**src/rtl/alu_dispatch.sv**
```systemverilog
// Request/response sequencer in front of a registered ALU: issues one op, captures result and PSR, counts completions.
// Optional macro ALU_DISPATCH_ILLEGAL_TRAP_EN answers illegal opcodes locally with an error response.
module alu_dispatch #(
    parameter int unsigned Bits = 12,
    parameter int unsigned Ops  = 4,
    parameter int unsigned CntW = 16
) (
    input  logic            iclock,
    input  logic            ireset,
    input  logic            ireq_valid,
    output logic            oreq_ready,
    input  logic [Ops-1:0]  ireq_op,
    input  logic [Bits-1:0] ireq_a,
    input  logic [Bits-1:0] ireq_b,
    output logic [Ops-1:0]  oalu_op,
    output logic [Bits-1:0] oalu_a,
    output logic [Bits-1:0] oalu_b,
    input  logic [Bits-1:0] ialu_out,
    input  logic [4:0]      ialu_psr,
    output logic            ores_valid,
    input  logic            ires_ready,
    output logic [Bits-1:0] ores_data,
    output logic [4:0]      ores_psr,
    output logic            ores_err,
    output logic [CntW-1:0] oops_count
);

    localparam logic [Ops-1:0] OP_NOP = Ops'(4'b0000);

    typedef enum logic [1:0] {
        IDLE  = 2'd0,
        ISSUE = 2'd1,
        WAIT  = 2'd2,
        RESP  = 2'd3
    } state_t;

    state_t          state;
    state_t          state_nxt;
    logic            req_ready_nxt;
    logic            res_valid_nxt;
    logic [Ops-1:0]  alu_op_nxt;
    logic [Bits-1:0] alu_a_nxt;
    logic [Bits-1:0] alu_b_nxt;
    logic [Bits-1:0] res_data_nxt;
    logic [4:0]      res_psr_nxt;
    logic            res_err_nxt;
    logic [CntW-1:0] ops_count_nxt;
    logic            trap_op;

`ifdef ALU_DISPATCH_ILLEGAL_TRAP_EN
    localparam logic [Ops-1:0] OP_ADD = Ops'(4'b0100);
    localparam logic [Ops-1:0] OP_MUL = Ops'(4'b0101);
    localparam logic [Ops-1:0] OP_CMP = Ops'(4'b0110);
    localparam logic [Ops-1:0] OP_SHF = Ops'(4'b0111);
    localparam logic [Ops-1:0] OP_ROT = Ops'(4'b1000);

    // Opcodes outside the legal set never reach the ALU.
    assign trap_op = !((ireq_op == OP_ADD) || (ireq_op == OP_MUL) || (ireq_op == OP_CMP) ||
                       (ireq_op == OP_SHF) || (ireq_op == OP_ROT));
`else
    assign trap_op = 1'b0;
`endif

    // State register
    always_ff @(posedge iclock) begin
        if (ireset) begin
            state <= IDLE;
        end else begin
            state <= state_nxt;
        end
    end

    // Next state and next values of every registered output
    always_comb begin
        state_nxt     = state;
        alu_op_nxt    = OP_NOP;
        alu_a_nxt     = oalu_a;
        alu_b_nxt     = oalu_b;
        res_data_nxt  = ores_data;
        res_psr_nxt   = ores_psr;
        res_err_nxt   = ores_err;
        ops_count_nxt = oops_count;
        req_ready_nxt = 1'b0;
        res_valid_nxt = 1'b0;

        case (state)
            IDLE: begin
                if (ireq_valid && oreq_ready) begin
                    if (trap_op) begin
                        state_nxt    = RESP;
                        res_data_nxt = '0;
                        res_psr_nxt  = '0;
                        res_err_nxt  = 1'b1;
                    end else begin
                        state_nxt   = ISSUE;
                        alu_op_nxt  = ireq_op;
                        alu_a_nxt   = ireq_a;
                        alu_b_nxt   = ireq_b;
                        res_err_nxt = 1'b0;
                    end
                end
            end
            ISSUE: begin
                state_nxt = WAIT;
            end
            WAIT: begin
                // ALU sampled at the end of ISSUE, so its output is valid now.
                res_data_nxt = ialu_out;
                res_psr_nxt  = ialu_psr;
                state_nxt    = RESP;
            end
            RESP: begin
                if (ires_ready) begin
                    ops_count_nxt = oops_count + CntW'(1);
                    state_nxt     = IDLE;
                end
            end
            default: begin
                state_nxt = IDLE;
            end
        endcase

        req_ready_nxt = (state_nxt == IDLE);
        res_valid_nxt = (state_nxt == RESP);
    end

    // Output registers
    always_ff @(posedge iclock) begin
        if (ireset) begin
            oreq_ready <= 1'b1;
            ores_valid <= 1'b0;
            oalu_op    <= OP_NOP;
            oalu_a     <= '0;
            oalu_b     <= '0;
            ores_data  <= '0;
            ores_psr   <= '0;
            ores_err   <= 1'b0;
            oops_count <= '0;
        end else begin
            oreq_ready <= req_ready_nxt;
            ores_valid <= res_valid_nxt;
            oalu_op    <= alu_op_nxt;
            oalu_a     <= alu_a_nxt;
            oalu_b     <= alu_b_nxt;
            ores_data  <= res_data_nxt;
            ores_psr   <= res_psr_nxt;
            ores_err   <= res_err_nxt;
            oops_count <= ops_count_nxt;
        end
    end

endmodule

```
**config.mk**
```make
export PLATFORM = ihp-sg13g2
export DESIGN_NAME = alu_dispatch
export DESIGN_NICKNAME = d
export VERILOG_FILES = /design/src/rtl/alu_dispatch.sv
export SDC_FILE = /design/constraint.sdc
export NUM_CORES = 1
export LEC_CHECK = 0
export BUFFER_PORTS_ARGS = -buffer_cell sg13g2_buf_2
export CORE_MARGIN = 20
export CORE_UTILIZATION = 45
export DETAILED_ROUTE_END_ITERATION = 10
export HOLD_SLACK_MARGIN = 0.12
export PLACE_DENSITY = 0.85
export SYNTH_ARGS = -nofsm -noshare
export SYNTH_HDL_FRONTEND = slang
export SYNTH_SLANG_ARGS = --single-unit
```
**constraint.sdc**
```tcl
create_clock -name iclock -period 1 [get_ports iclock]
set_input_delay 0.2 -clock iclock [delete_from_list [all_inputs] [get_ports iclock]]
set_output_delay 0.2 -clock iclock [all_outputs]
set_load 0.01 [all_outputs]
```
==> results of run 1 <==
## registers in the layout, indices dropped and copies added, names as in the netlist
register and cells:
oalu_a 12, oalu_b 12, oalu_op 4, oops_count 16, oreq_ready 1, ores_data 12
ores_psr 5, ores_valid 1, state 2
## timing repair
action                                  CTS  global route
pin swaps                                 3             9
endpoints found under the hold margin    47             0
endpoints found under the setup margin    5            41
gates resized for setup                   2            12
setup buffers                             0             7
hold buffers                             47             0
## worst reg2reg max path, delay by kind of cell, from the launching register on
kind | cells | stage delay, ns
compound gates | 1 | 0.07
buf+inv | 1 | 0.09
flops | 1 | 0.21
simple gates | 3 | 0.48
## path summary, 6_finish.rpt
| check | cells past startpoint | from | endpoint |
|---|---|---|---|
| worst max-delay path | 5 | state[1] | oops_count[13] |
| worst min-delay path | 4 | ireq_valid | oalu_b[5] |
| worst max register to register | 5 | state[1] | oops_count[13] |
| worst min register to register | 2 | oalu_a[5] | oalu_a[5] |
## cells in the mapped netlist (3+ instances only)
| library cell | instances | area share, % |
|---|---|---|
| a21oi_1 | 46 | 8.2 |
| and2_1 | 7 | 1.2 |
| and3_1 | 4 | 1.0 |
| buf_1 | 14 | 2.0 |
| buf_2 | 4 | 0.71 |
| dfrbpq_1 | 65 | 62 |
| nand2_1 | 85 | 12 |
| nand3_1 | 3 | 0.53 |
| nand4_1 | 6 | 1.3 |
| nor2_1 | 15 | 2.1 |
| o21ai_1 | 4 | 0.71 |
| or3_1 | 3 | 0.75 |
| xnor2_1 | 4 | 1.1 |
| xor2_1 | 6 | 1.7 |
## through the flow
step / TNS, ns / setup slack (ns) / hold WS (ns) / std cells / util, %
floorplan: 0 / 0.0500 / 0.287 / 349 / -
global placement: -0.00127 / -0.00127 / 0.283 / 483 / 62.6
detailed placement: -0.0572 / -0.0357 / 0.286 / 483 / 62.6
CTS: 0 / 0.00399 / 0.177 / 562 / 74.0
global route: -0.0818 / -0.0244 / 0.181 / 569 / 74.9
finish: 0 / 0.0272 / 0.186 / 569 / 74.9
## metal layers
metal   vias to the layer above  wire length [um]  global-route usage, %
Metal5                        -                48                      0
Metal4                        8               884                  0.280
Metal3                      144              5480                   11.6
Metal2                     1370              8400                   26.7
Metal1                     1483                 -                      -
## cell families (layout without fill, tap and decap cells)
group                     count (synthesis)  in the layout
and+or+nand+nor                         136            136
muxes                                     2              2
DFF                                      65             65
buffers and inverters                    20            240
AOI/OAI and AO/OA                        50             50
other                                     2             66
xor gates and xnor gates                 10             10
## power groups by stage
stage / Combinational (mW) / Clock (mW) / Sequential, mW
floorplan: 0.298 / 0 / 3.92
global placement: 0.668 / 0 / 3.88
detailed placement: 0.685 / 0 / 3.89
CTS: 0.805 / 2.05 / 3.85
global route: 0.969 / 2.19 / 3.88
finish: 0.893 / 2.05 / 3.87
## cell type report
type / instances / share of cell area (%)
Clock inverter: 15 / 1.01
Tie cell: 66 / 5.90
Multi-Input combinational cell: 198 / 21.8
Clock buffer: 17 / 4.83
Inverter: 2 / 0.134
Sequential cell: 65 / 39.3
Timing Repair Buffer: 206 / 27.0
==> results.md, run 1 <==
- Largest family of logic cells by synthesized area: simple AND/OR/NAND/NOR gates
- I/O Buffers: between 100 and 150
- DIE WIDTH: around 150 um
- Synth warn: 1
- Crit start category: flip-flop
- Max-slew violations: 0
- Total Wirelength: ~15,000 um
- Critical Path RT: around 1.2 ns
- FF/Latch Area: 0.00319 mm2
- Initial antenna violation count: 0
- Main flop type after synthesis: dfrbpq_1
- Simple-Gate Fraction of Synth Area: between 20 and 25%
- P_leak: about 240 nW
- Area of the multi-input gates: approximately 0.0018 mm2
- Post-synthesis sequential area ratio: a little over three fifths
- Crit Path Category: flip-flop to flip-flop
- Cell area after synthesis: 0.00510 mm2
- Core area: approximately 0.011 mm2
- Slowest CP cell: dfrbpq_2
- Pwr dens: approximately 840 mW/mm2
- Outcome: finished with violations
- Min Tclk post-route: 0.973 ns
- Critical Path AT: between 1 and 1.5 ns
- Synth Register Bits: 65
- Final Hold Fails: 0
- # rows: 27
- Post-DP HPWL: roughly 9400 um
- Drt pass-1 iters: 4
- Clk root buf: buf_4
- Routed vias/inst: roughly 5.3
- Share of cells above drive strength 1: about a quarter
- Area growth syn-to-layout: 59.0%
- Fill cell count: 429
- Number of global-route vias before repair: 2,876
- Fin Clk Skew: about 0.0040 ns
- Commonest non-fill, non-tap cell in the layout: buf_2
- Critical Path, Cell by Cell: and4_2, buf_1, nand2_2, or3_1, a21oi_1
- Max-fanout violation count: 1
- Post-Synthesis Cells: around 290
- Comb pwr share: a little over an eighth
- DIE HEIGHT: between 100 and 150 um
- Full die area: between 0.02 and 0.025 mm2
- Gpl congestion: between 0.5 and 0.6
- Total CTS buffers: 17
- Commonest non-fill, non-tap cells in the layout: buf_2, nand2_1, tiehi
- Compound-Gate Fraction of Synth Area: just under 9%
- Crit end category: flip-flop
- Tap Cells: 0
- Tot Pwr: around 6.8 mW
- WP buf/inv: 1
- Measured slew at the worst slew-check pin: 0.258 ns
- Failing checks: fanout limit
- CTS tree: built
- Post-DRT Antenna Nets: 0
- Max VDD drop: ~0.015 V
- CTS sink count: 65
- Total global-route track usage: a little under a tenth
- Mux contribution to synthesized area: less than 1%
- Largest net degree at the start of global routing: 17
- Seq pwr share: between 50% and 60%
- Setup Viol. Count Final: 0
- Post-Syn Area per Cell: 17.9 um2
- Sw Ratio: between 10% and 20%
- Grt total ovfl: 0
- Setup slack, reg-to-reg: between 0.02 and 0.03 ns
- Library cells used by synthesis: 26
- Max_cap viols: 0
- Final Cell Area: between 0.008 and 0.009 mm2
- DR WL/cell: around 26 um
- Initial core utilization: between 40% and 50%
- DRC violations left: 0
- CP max FO: 6
- Max Freq: 1030 MHz
- Max-slew headroom: about nine tenths
- Clk Latency, worst-skew pair: between 0.3 and 0.4 ns
- Post-DP Area: 0.00677 mm2
- Internal Pwr Total: roughly 5.5 mW
- Clock Pin Slew Worst Setup and Hold Paths: ~0.030 ns
- Ant diodes: 0
- Vias: 3,005
- Num ports: ~110
- First-pass GRT wire length: approximately 21,000 um
- Largest stage delay, worst path: ~0.21 ns
- Top delay family on crit path: simple AND/OR/NAND/NOR gates
- Clock power frac: ~30%
- Hold Path Class: primary input to flip-flop
- H-tree depth: 4
- Switch Pwr: about 1.3 mW
- RSZ-0062 raised after global routing: yes
- XOR/XNOR Fraction of Synth Area: under 10%
- Final period utilization: ~100%
- Clk buf depth: 2
- Initial DRC Count: 215
- Fin nets: slightly above 600
No activity file was read; power rests on OpenSTA's default activity.
==> run 2: changes to the inputs <==
--- a/config.mk
+++ b/config.mk
@@ -9,8 +9,8 @@
 export CORE_MARGIN = 20
 export CORE_UTILIZATION = 45
 export DETAILED_ROUTE_END_ITERATION = 10
-export HOLD_SLACK_MARGIN = 0.12
-export PLACE_DENSITY = 0.85
+export GPL_ROUTABILITY_DRIVEN = 0
+export PLACE_DENSITY = 0.81
 export SYNTH_ARGS = -nofsm -noshare
 export SYNTH_HDL_FRONTEND = slang
 export SYNTH_SLANG_ARGS = --single-unit
==> results.md, run 2 (same netlist as run 1, synthesis figures left out) <==
- Fin nets: 556 (-8.1%)
- Total CTS buffers: 17 (unchanged)
- Total global-route track usage: 7.36% (-1.8 points)
- Clk root buf: buf_4
- P_leak: 258 nW (+7.0%)
- Worst reg2reg path depth: 5 (unchanged)
- Fill cell count: 555 (+29%)
- Routed vias/inst: 4.82 (-8.8%)
- Crit start category: flip-flop
- Initial DRC Count: 88 (-59%)
- # rows: 27 (unchanged)
- Max reg flops: 16 (unchanged)
- Area growth syn-to-layout: 44.1%
- Largest net degree at the start of global routing: 17 (unchanged)
- Total Wirelength: 11,500 um (-22%)
- CTS tree: built
- Post-DP HPWL: 9490 um (+1.4%)
- Non-filler cells, final: 520 (-8.6%)
- Max-slew headroom: 92.5% (+2.8 points)
- Max_cap viols: 0 (unchanged)
- Max-slew violations: 0 (unchanged)
- Critical Path AT: 1.19 ns (about the same)
- Top delay family on crit path: simple AND/OR/NAND/NOR gates
- Number of global-route vias before repair: 2,585 (-10%)
- R2r endpoint: oops_count[12]
- Slowest CP cell: and4_2
- DRC violations left: 0 (unchanged)
- Final Util: 67.9% (-7.0 points)
- Worst Setup SP: state[0]
- Full die area: 0.0215 mm2 (unchanged)
- Critical Path, Cell by Cell: and4_2, nand4_1, buf_2, o21ai_1, a21oi_1
- Measured slew at the worst slew-check pin: 0.188 ns (-0.0702 ns)
- Min Tclk post-route: 0.980 ns (+0.00744 ns)
- First-pass GRT wire length: 17,300 um (-19%)
- Setup slack after layout: 0.0197 ns (-0.00744 ns)
- Worst hold slack: 0.0280 ns (-0.158 ns)
- Final period utilization: 98.0% (+0.74 points)
- Min-delay src: ireq_op[0]
- Clk buf depth: 2 (unchanged)
- Share of cells above drive strength 1: 28.5% (+1.9 points)
- Vias: 2,505 (-17%)
- Pre-CTS WS: -0.0236 ns (+0.0121 ns)
- Commonest non-fill, non-tap cells in the layout: buf_2, nand2_1, tiehi
- Core area: 0.0108 mm2 (unchanged)
- Failing checks: fanout limit
- Clk Latency, worst-skew pair: 0.33 ns (about the same)
- Setup TNS Final: 0 ns (unchanged)
- Post-DRT Antenna Nets: 0 (unchanged)
- Launch point of the worst reg-to-reg path: state[0]
- Fin Clk Skew: 0.00342 ns (-0.000553 ns)
- Tot Pwr: 6.59 mW (-3.3%)
- Drt pass-1 iters: 4 (unchanged)
- Number of cells on the worst hold path: 2 (-2)
- Pwr dens: 896 mW/mm2 (+6.7%)
- DR WL/cell: 22.2 um (-15%)
- Crit end category: flip-flop
- Critical Path RT: 1.21 ns (about the same)
- Grt total ovfl: 0 (unchanged)
- Endpoint with the worst hold slack: oalu_op[0]
- Final Hold Fails: 0 (unchanged)
- CP max FO: 5 (-1)
- Hold Path Class: primary input to flip-flop
- I/O Buffers: 111 (unchanged)
- Setup Viol. Count Final: 0 (unchanged)
- Num ports: 113 (unchanged)
- Initial core utilization: 47.1% (unchanged)
- RSZ-0062 raised after global routing: yes
- Commonest non-fill, non-tap cell in the layout: buf_2
- Post-DP Area: 0.00682 mm2 (+0.64%)
- Clock Pin Slew Worst Setup and Hold Paths: 0.03 ns (about the same)
- Outcome: finished with violations
- Placed cells: 484 (+0.21%)
- Largest stage delay, worst path: 0.22 ns (about the same)
- Area of the multi-input gates: 0.00176 mm2 (-0.51%)
- Tap Cells: 0 (unchanged)
- Setup slack, reg-to-reg: 0.02 ns (about the same)
- H-tree depth: 4 (unchanged)
- Crit Path Category: flip-flop to flip-flop
- Max-fanout violation count: 1 (unchanged)
- Initial antenna violation count: 0 (unchanged)
- DIE WIDTH: 146 um (unchanged)
- FF/Latch Area: 0.00319 mm2 (unchanged)
- Max VDD drop: 0.0174 V (+19%)
- Max Freq: 1020 MHz (-0.76%)
- Reg with most FFs: oops_count
- DIE HEIGHT: 146 um (unchanged)
- CTS sink count: 65 (unchanged)
- Ant diodes: 0 (unchanged)
- Final Cell Area: 0.00735 mm2 (-9.4%)
- WP buf/inv: 1 (unchanged)
[run 2: area by class of cell]
type	instances	area share [%]
Multi-Input combinational cell	198	23.9
Timing Repair Buffer	157	19.6
Clock buffer	17	5.33
Tie cell	66	6.52
Sequential cell	65	43.4
Clock inverter	15	1.11
Inverter	2	0.148
[run 2: worst max path at each step]
| stage | depth (start not counted) | end | slack, ns |
|---|---|---|---|
| final | 5 | oops_count[12] | 0.02 |
| after global routing | 5 | oops_count[12] | -0.03 |
| after CTS | 5 | oops_count[12] | 0.002 |
| after detailed placement | 6 | oops_count[12] | -0.02 |
| after global placement | 5 | oops_count[15] | 0.02 |
| after floorplan | 4 | oops_count[12] | 0.05 |
[run 2: power breakdown]
part / switching, mW / internal, mW
clock: 0.747 / 1.25
combinational: 0.399 / 0.338
sequential: 0.0675 / 3.79
total: 1.21 / 5.38
[run 2: metal layers]
metal,GRT usage [%],wire length (um)
Metal5,0,0
Metal4,0,116
Metal3,11.3,4910
Metal2,19.1,6500
[run 2: timing repair]
action | in CTS | in global routing
hold endpoints to repair | 0 | 2
pin swaps | 0 | 6
gates cloned | 0 | 0
setup buffers | 0 | 2
hold buffers | 0 | 2
resized for setup | 3 | 5
endpoints found under the setup margin | 10 | 23
==> run 3: changes to the inputs <==
==> config.mk (replaced) <==
export PLATFORM = ihp-sg13g2
export DESIGN_NAME = alu_dispatch
export DESIGN_NICKNAME = d
export VERILOG_FILES = /design/src/rtl/alu_dispatch.sv
export SDC_FILE = /design/constraint.sdc
export NUM_CORES = 1
export LEC_CHECK = 0
export CORE_MARGIN = 24
export CORE_UTILIZATION = 48
export DETAILED_ROUTE_END_ITERATION = 10
export DONT_BUFFER_PORTS = 1
export GPL_ROUTABILITY_DRIVEN = 0
export PLACE_DENSITY = 0.73
export SYNTH_ARGS = -nofsm -noshare
export SYNTH_HDL_FRONTEND = slang
export SYNTH_SLANG_ARGS = --single-unit
==> results.md, run 3 (same netlist as run 1, synthesis figures left out) <==
- Outcome: finished with violations
- Failing checks: hold timing, fanout limit, setup timing
- Final Cell Area: 0.00706 mm2 (-3.9%)
- Share of cells above drive strength 1: 8.43% (-20 points)
- Max reg flops: 16 (unchanged)
- Measured slew at the worst slew-check pin: 0.214 ns (+0.0254 ns)
- Drt pass-1 iters: 4 (unchanged)
- Hold Path Class: primary input to flip-flop
- Area of the multi-input gates: 0.00176 mm2 (-0.10%)
- Tap Cells: 0 (unchanged)
- # rows: 26 (-3.7%)
- Critical Path, Cell by Cell: and4_2, buf_2, and3_1, nand4_1, a21oi_1
- Routed length on Metal4: 171 um (+47%)
- Max-slew violations: 0 (unchanged)
- DIE HEIGHT: 151 um (+3.2%)
- Worst hold slack: -0.00142 ns (-0.0294 ns)
- Full die area: 0.0228 mm2 (+6.4%)
- Final Hold Fails: 1 (+1)
- Core area: 0.0101 mm2 (-6.8%)
- Max-slew headroom: 91.5% (-1.0 points)
- Routed vias/inst: 5.16 (+7.1%)
- Clk buf depth: 2 (unchanged)
- Critical Path AT: 1.22 ns (+0.03 ns)
- P_leak: 241 nW (-6.7%)
- Metal3 wire len: 4790 um (-2.6%)
- First-pass GRT wire length: 16,100 um (-6.4%)
- Fin nets: 487 (-12%)
- Grt total ovfl: 0 (unchanged)
- Max-fanout violation count: 2 (+1)
- Crit start category: flip-flop
- Area growth syn-to-layout: 38.4%
- Clk Latency, worst-skew pair: 0.33 ns (about the same)
- Ant diodes: 0 (unchanged)
- Post-DRT Antenna Nets: 0 (unchanged)
- Initial DRC Count: 158 (+80%)
- H-tree depth: 4 (unchanged)
- Setup Viol. Count Final: 1 (+1)
- Crit end category: flip-flop
- Number of global-route vias before repair: 2,201 (-15%)
- Metal2 wire length: 7400 um (+14%)
- CP max FO: 3 (-2)
- Clk root buf: buf_4
- Total global-route track usage: 6.74% (-0.62 points)
- Post-DP HPWL: 8730 um (-8.0%)
- Final period utilization: 102% (+4.4 points)
- Largest stage delay, worst path: 0.21 ns (about the same)
- Max_cap viols: 0 (unchanged)
- Max Freq: 976 MHz (-4.3%)
- Pwr dens: 924 mW/mm2 (+3.1%)
- Commonest non-fill, non-tap cell in the layout: nand2_1
- CTS sink count: 65 (unchanged)
- Fin Clk Skew: 0.00173 ns (-0.00169 ns)
- Total Wirelength: 12,400 um (+7.1%)
- Final Util: 70.0% (+2.1 points)
- Clock Pin Slew Worst Setup and Hold Paths: 0.03 ns (about the same)
- Max VDD drop: 0.0105 V (-40%)
- Fill cell count: 452 (-19%)
- Post-DP Area: 0.00574 mm2 (-16%)
- FF/Latch Area: 0.00319 mm2 (about the same)
- Largest net degree at the start of global routing: 63 (+46)
- DRC violations left: 0 (unchanged)
- CTS tree: built
- Min Tclk post-route: 1.02 ns (+0.0440 ns)
- DR WL/cell: 27.4 um (+24%)
- Total CTS buffers: 17 (unchanged)
- Reg with most FFs: oops_count
- Commonest non-fill, non-tap cells in the layout: nand2_1, tiehi, dfrbpq_1
- Num ports: 113 (unchanged)
- Setup slack after layout: -0.0243 ns (-0.0440 ns)
- Critical Path RT: 1.20 ns (about the same)
- Crit Path Category: flip-flop to flip-flop
- Tot Pwr: 6.53 mW (-0.92%)
- Slowest CP cell: and4_2
- RSZ-0062 raised after global routing: yes
- DIE WIDTH: 151 um (+3.2%)
- Initial core utilization: 50.5% (+3.4 points)
- I/O Buffers: 0 (-100%)
- Initial antenna violation count: 0 (unchanged)
- Vias: 2,327 (-7.1%)
## run 3: cell count changes in the layout (fill, tap and decap cells not counted), sizes merged
cell and delta:
dlygate4sd3 +44, buf -113
## run 3: routing by layer
layer / share of wire (%) / vias to the layer above / global-route usage, %
Metal5: 0 / - / 0
Metal4: 1.4 / 0 / 0
Metal3: 39 / 31 / 9.57
Metal2: 60 / 1052 / 18.4
Metal1: - / 1244 / -
## run 3: what timing repair did
| item | 4_1_cts | 5_1_grt |
|---|---|---|
| gates resized for setup | 2 | 6 |
| hold buffers | 5 | 42 |
| setup buffers | 2 | 4 |
| gates cloned | 0 | 0 |
| pin swaps | 1 | 7 |
| setup endpoints to repair | 7 | 32 |
| hold endpoints to repair | 61 | 56 |
## run 3: cell type report
type / instances / area share (%)
inverters: 2 / 0.154
clock buffers: 17 / 5.55
flip-flops and latches: 65 / 45.1
repair buffers: 88 / 16.4
multi-input cells: 198 / 24.9
clock inverters: 15 / 1.16
tie cells: 66 / 6.78
## run 3: stage by stage
step,TNS [ns],setup slack [ns],instances
final,-0.0243,-0.0243,451
after global routing,-0.342,-0.0878,451
after floorplan,0,0.0500,349
after CTS,0,0.00259,405
after detailed placement,-0.0877,-0.0391,366
after global placement,0,0.0278,366
## run 3: power breakdown
part           internal [mW]  total, mW  switching (mW)
Clock                   1.25       2.01           0.760
Combinational          0.286      0.587           0.300
Sequential              3.79       3.93           0.142
## run 3: critical path, delay by kind of cell, from the launching register on
kind                   cells  cell delay [ns]
AO/OA/AOI/OAI              1             0.11
AND/OR/NAND/NOR            3             0.49
flip-flops                 1             0.19
buffers and inverters      1             0.10
## run 3: path summary, 6_finish.rpt
check	start	end	slack, ns	depth (start not counted)
worst max-delay path	oops_count[1]	oops_count[9]	-0.02	5
worst min-delay path	ireq_a[10]	oalu_a[10]	-0.001	2
worst max register to register	oops_count[1]	oops_count[9]	-0.02	5
worst min register to register	state[0]	ores_valid	0.31	1
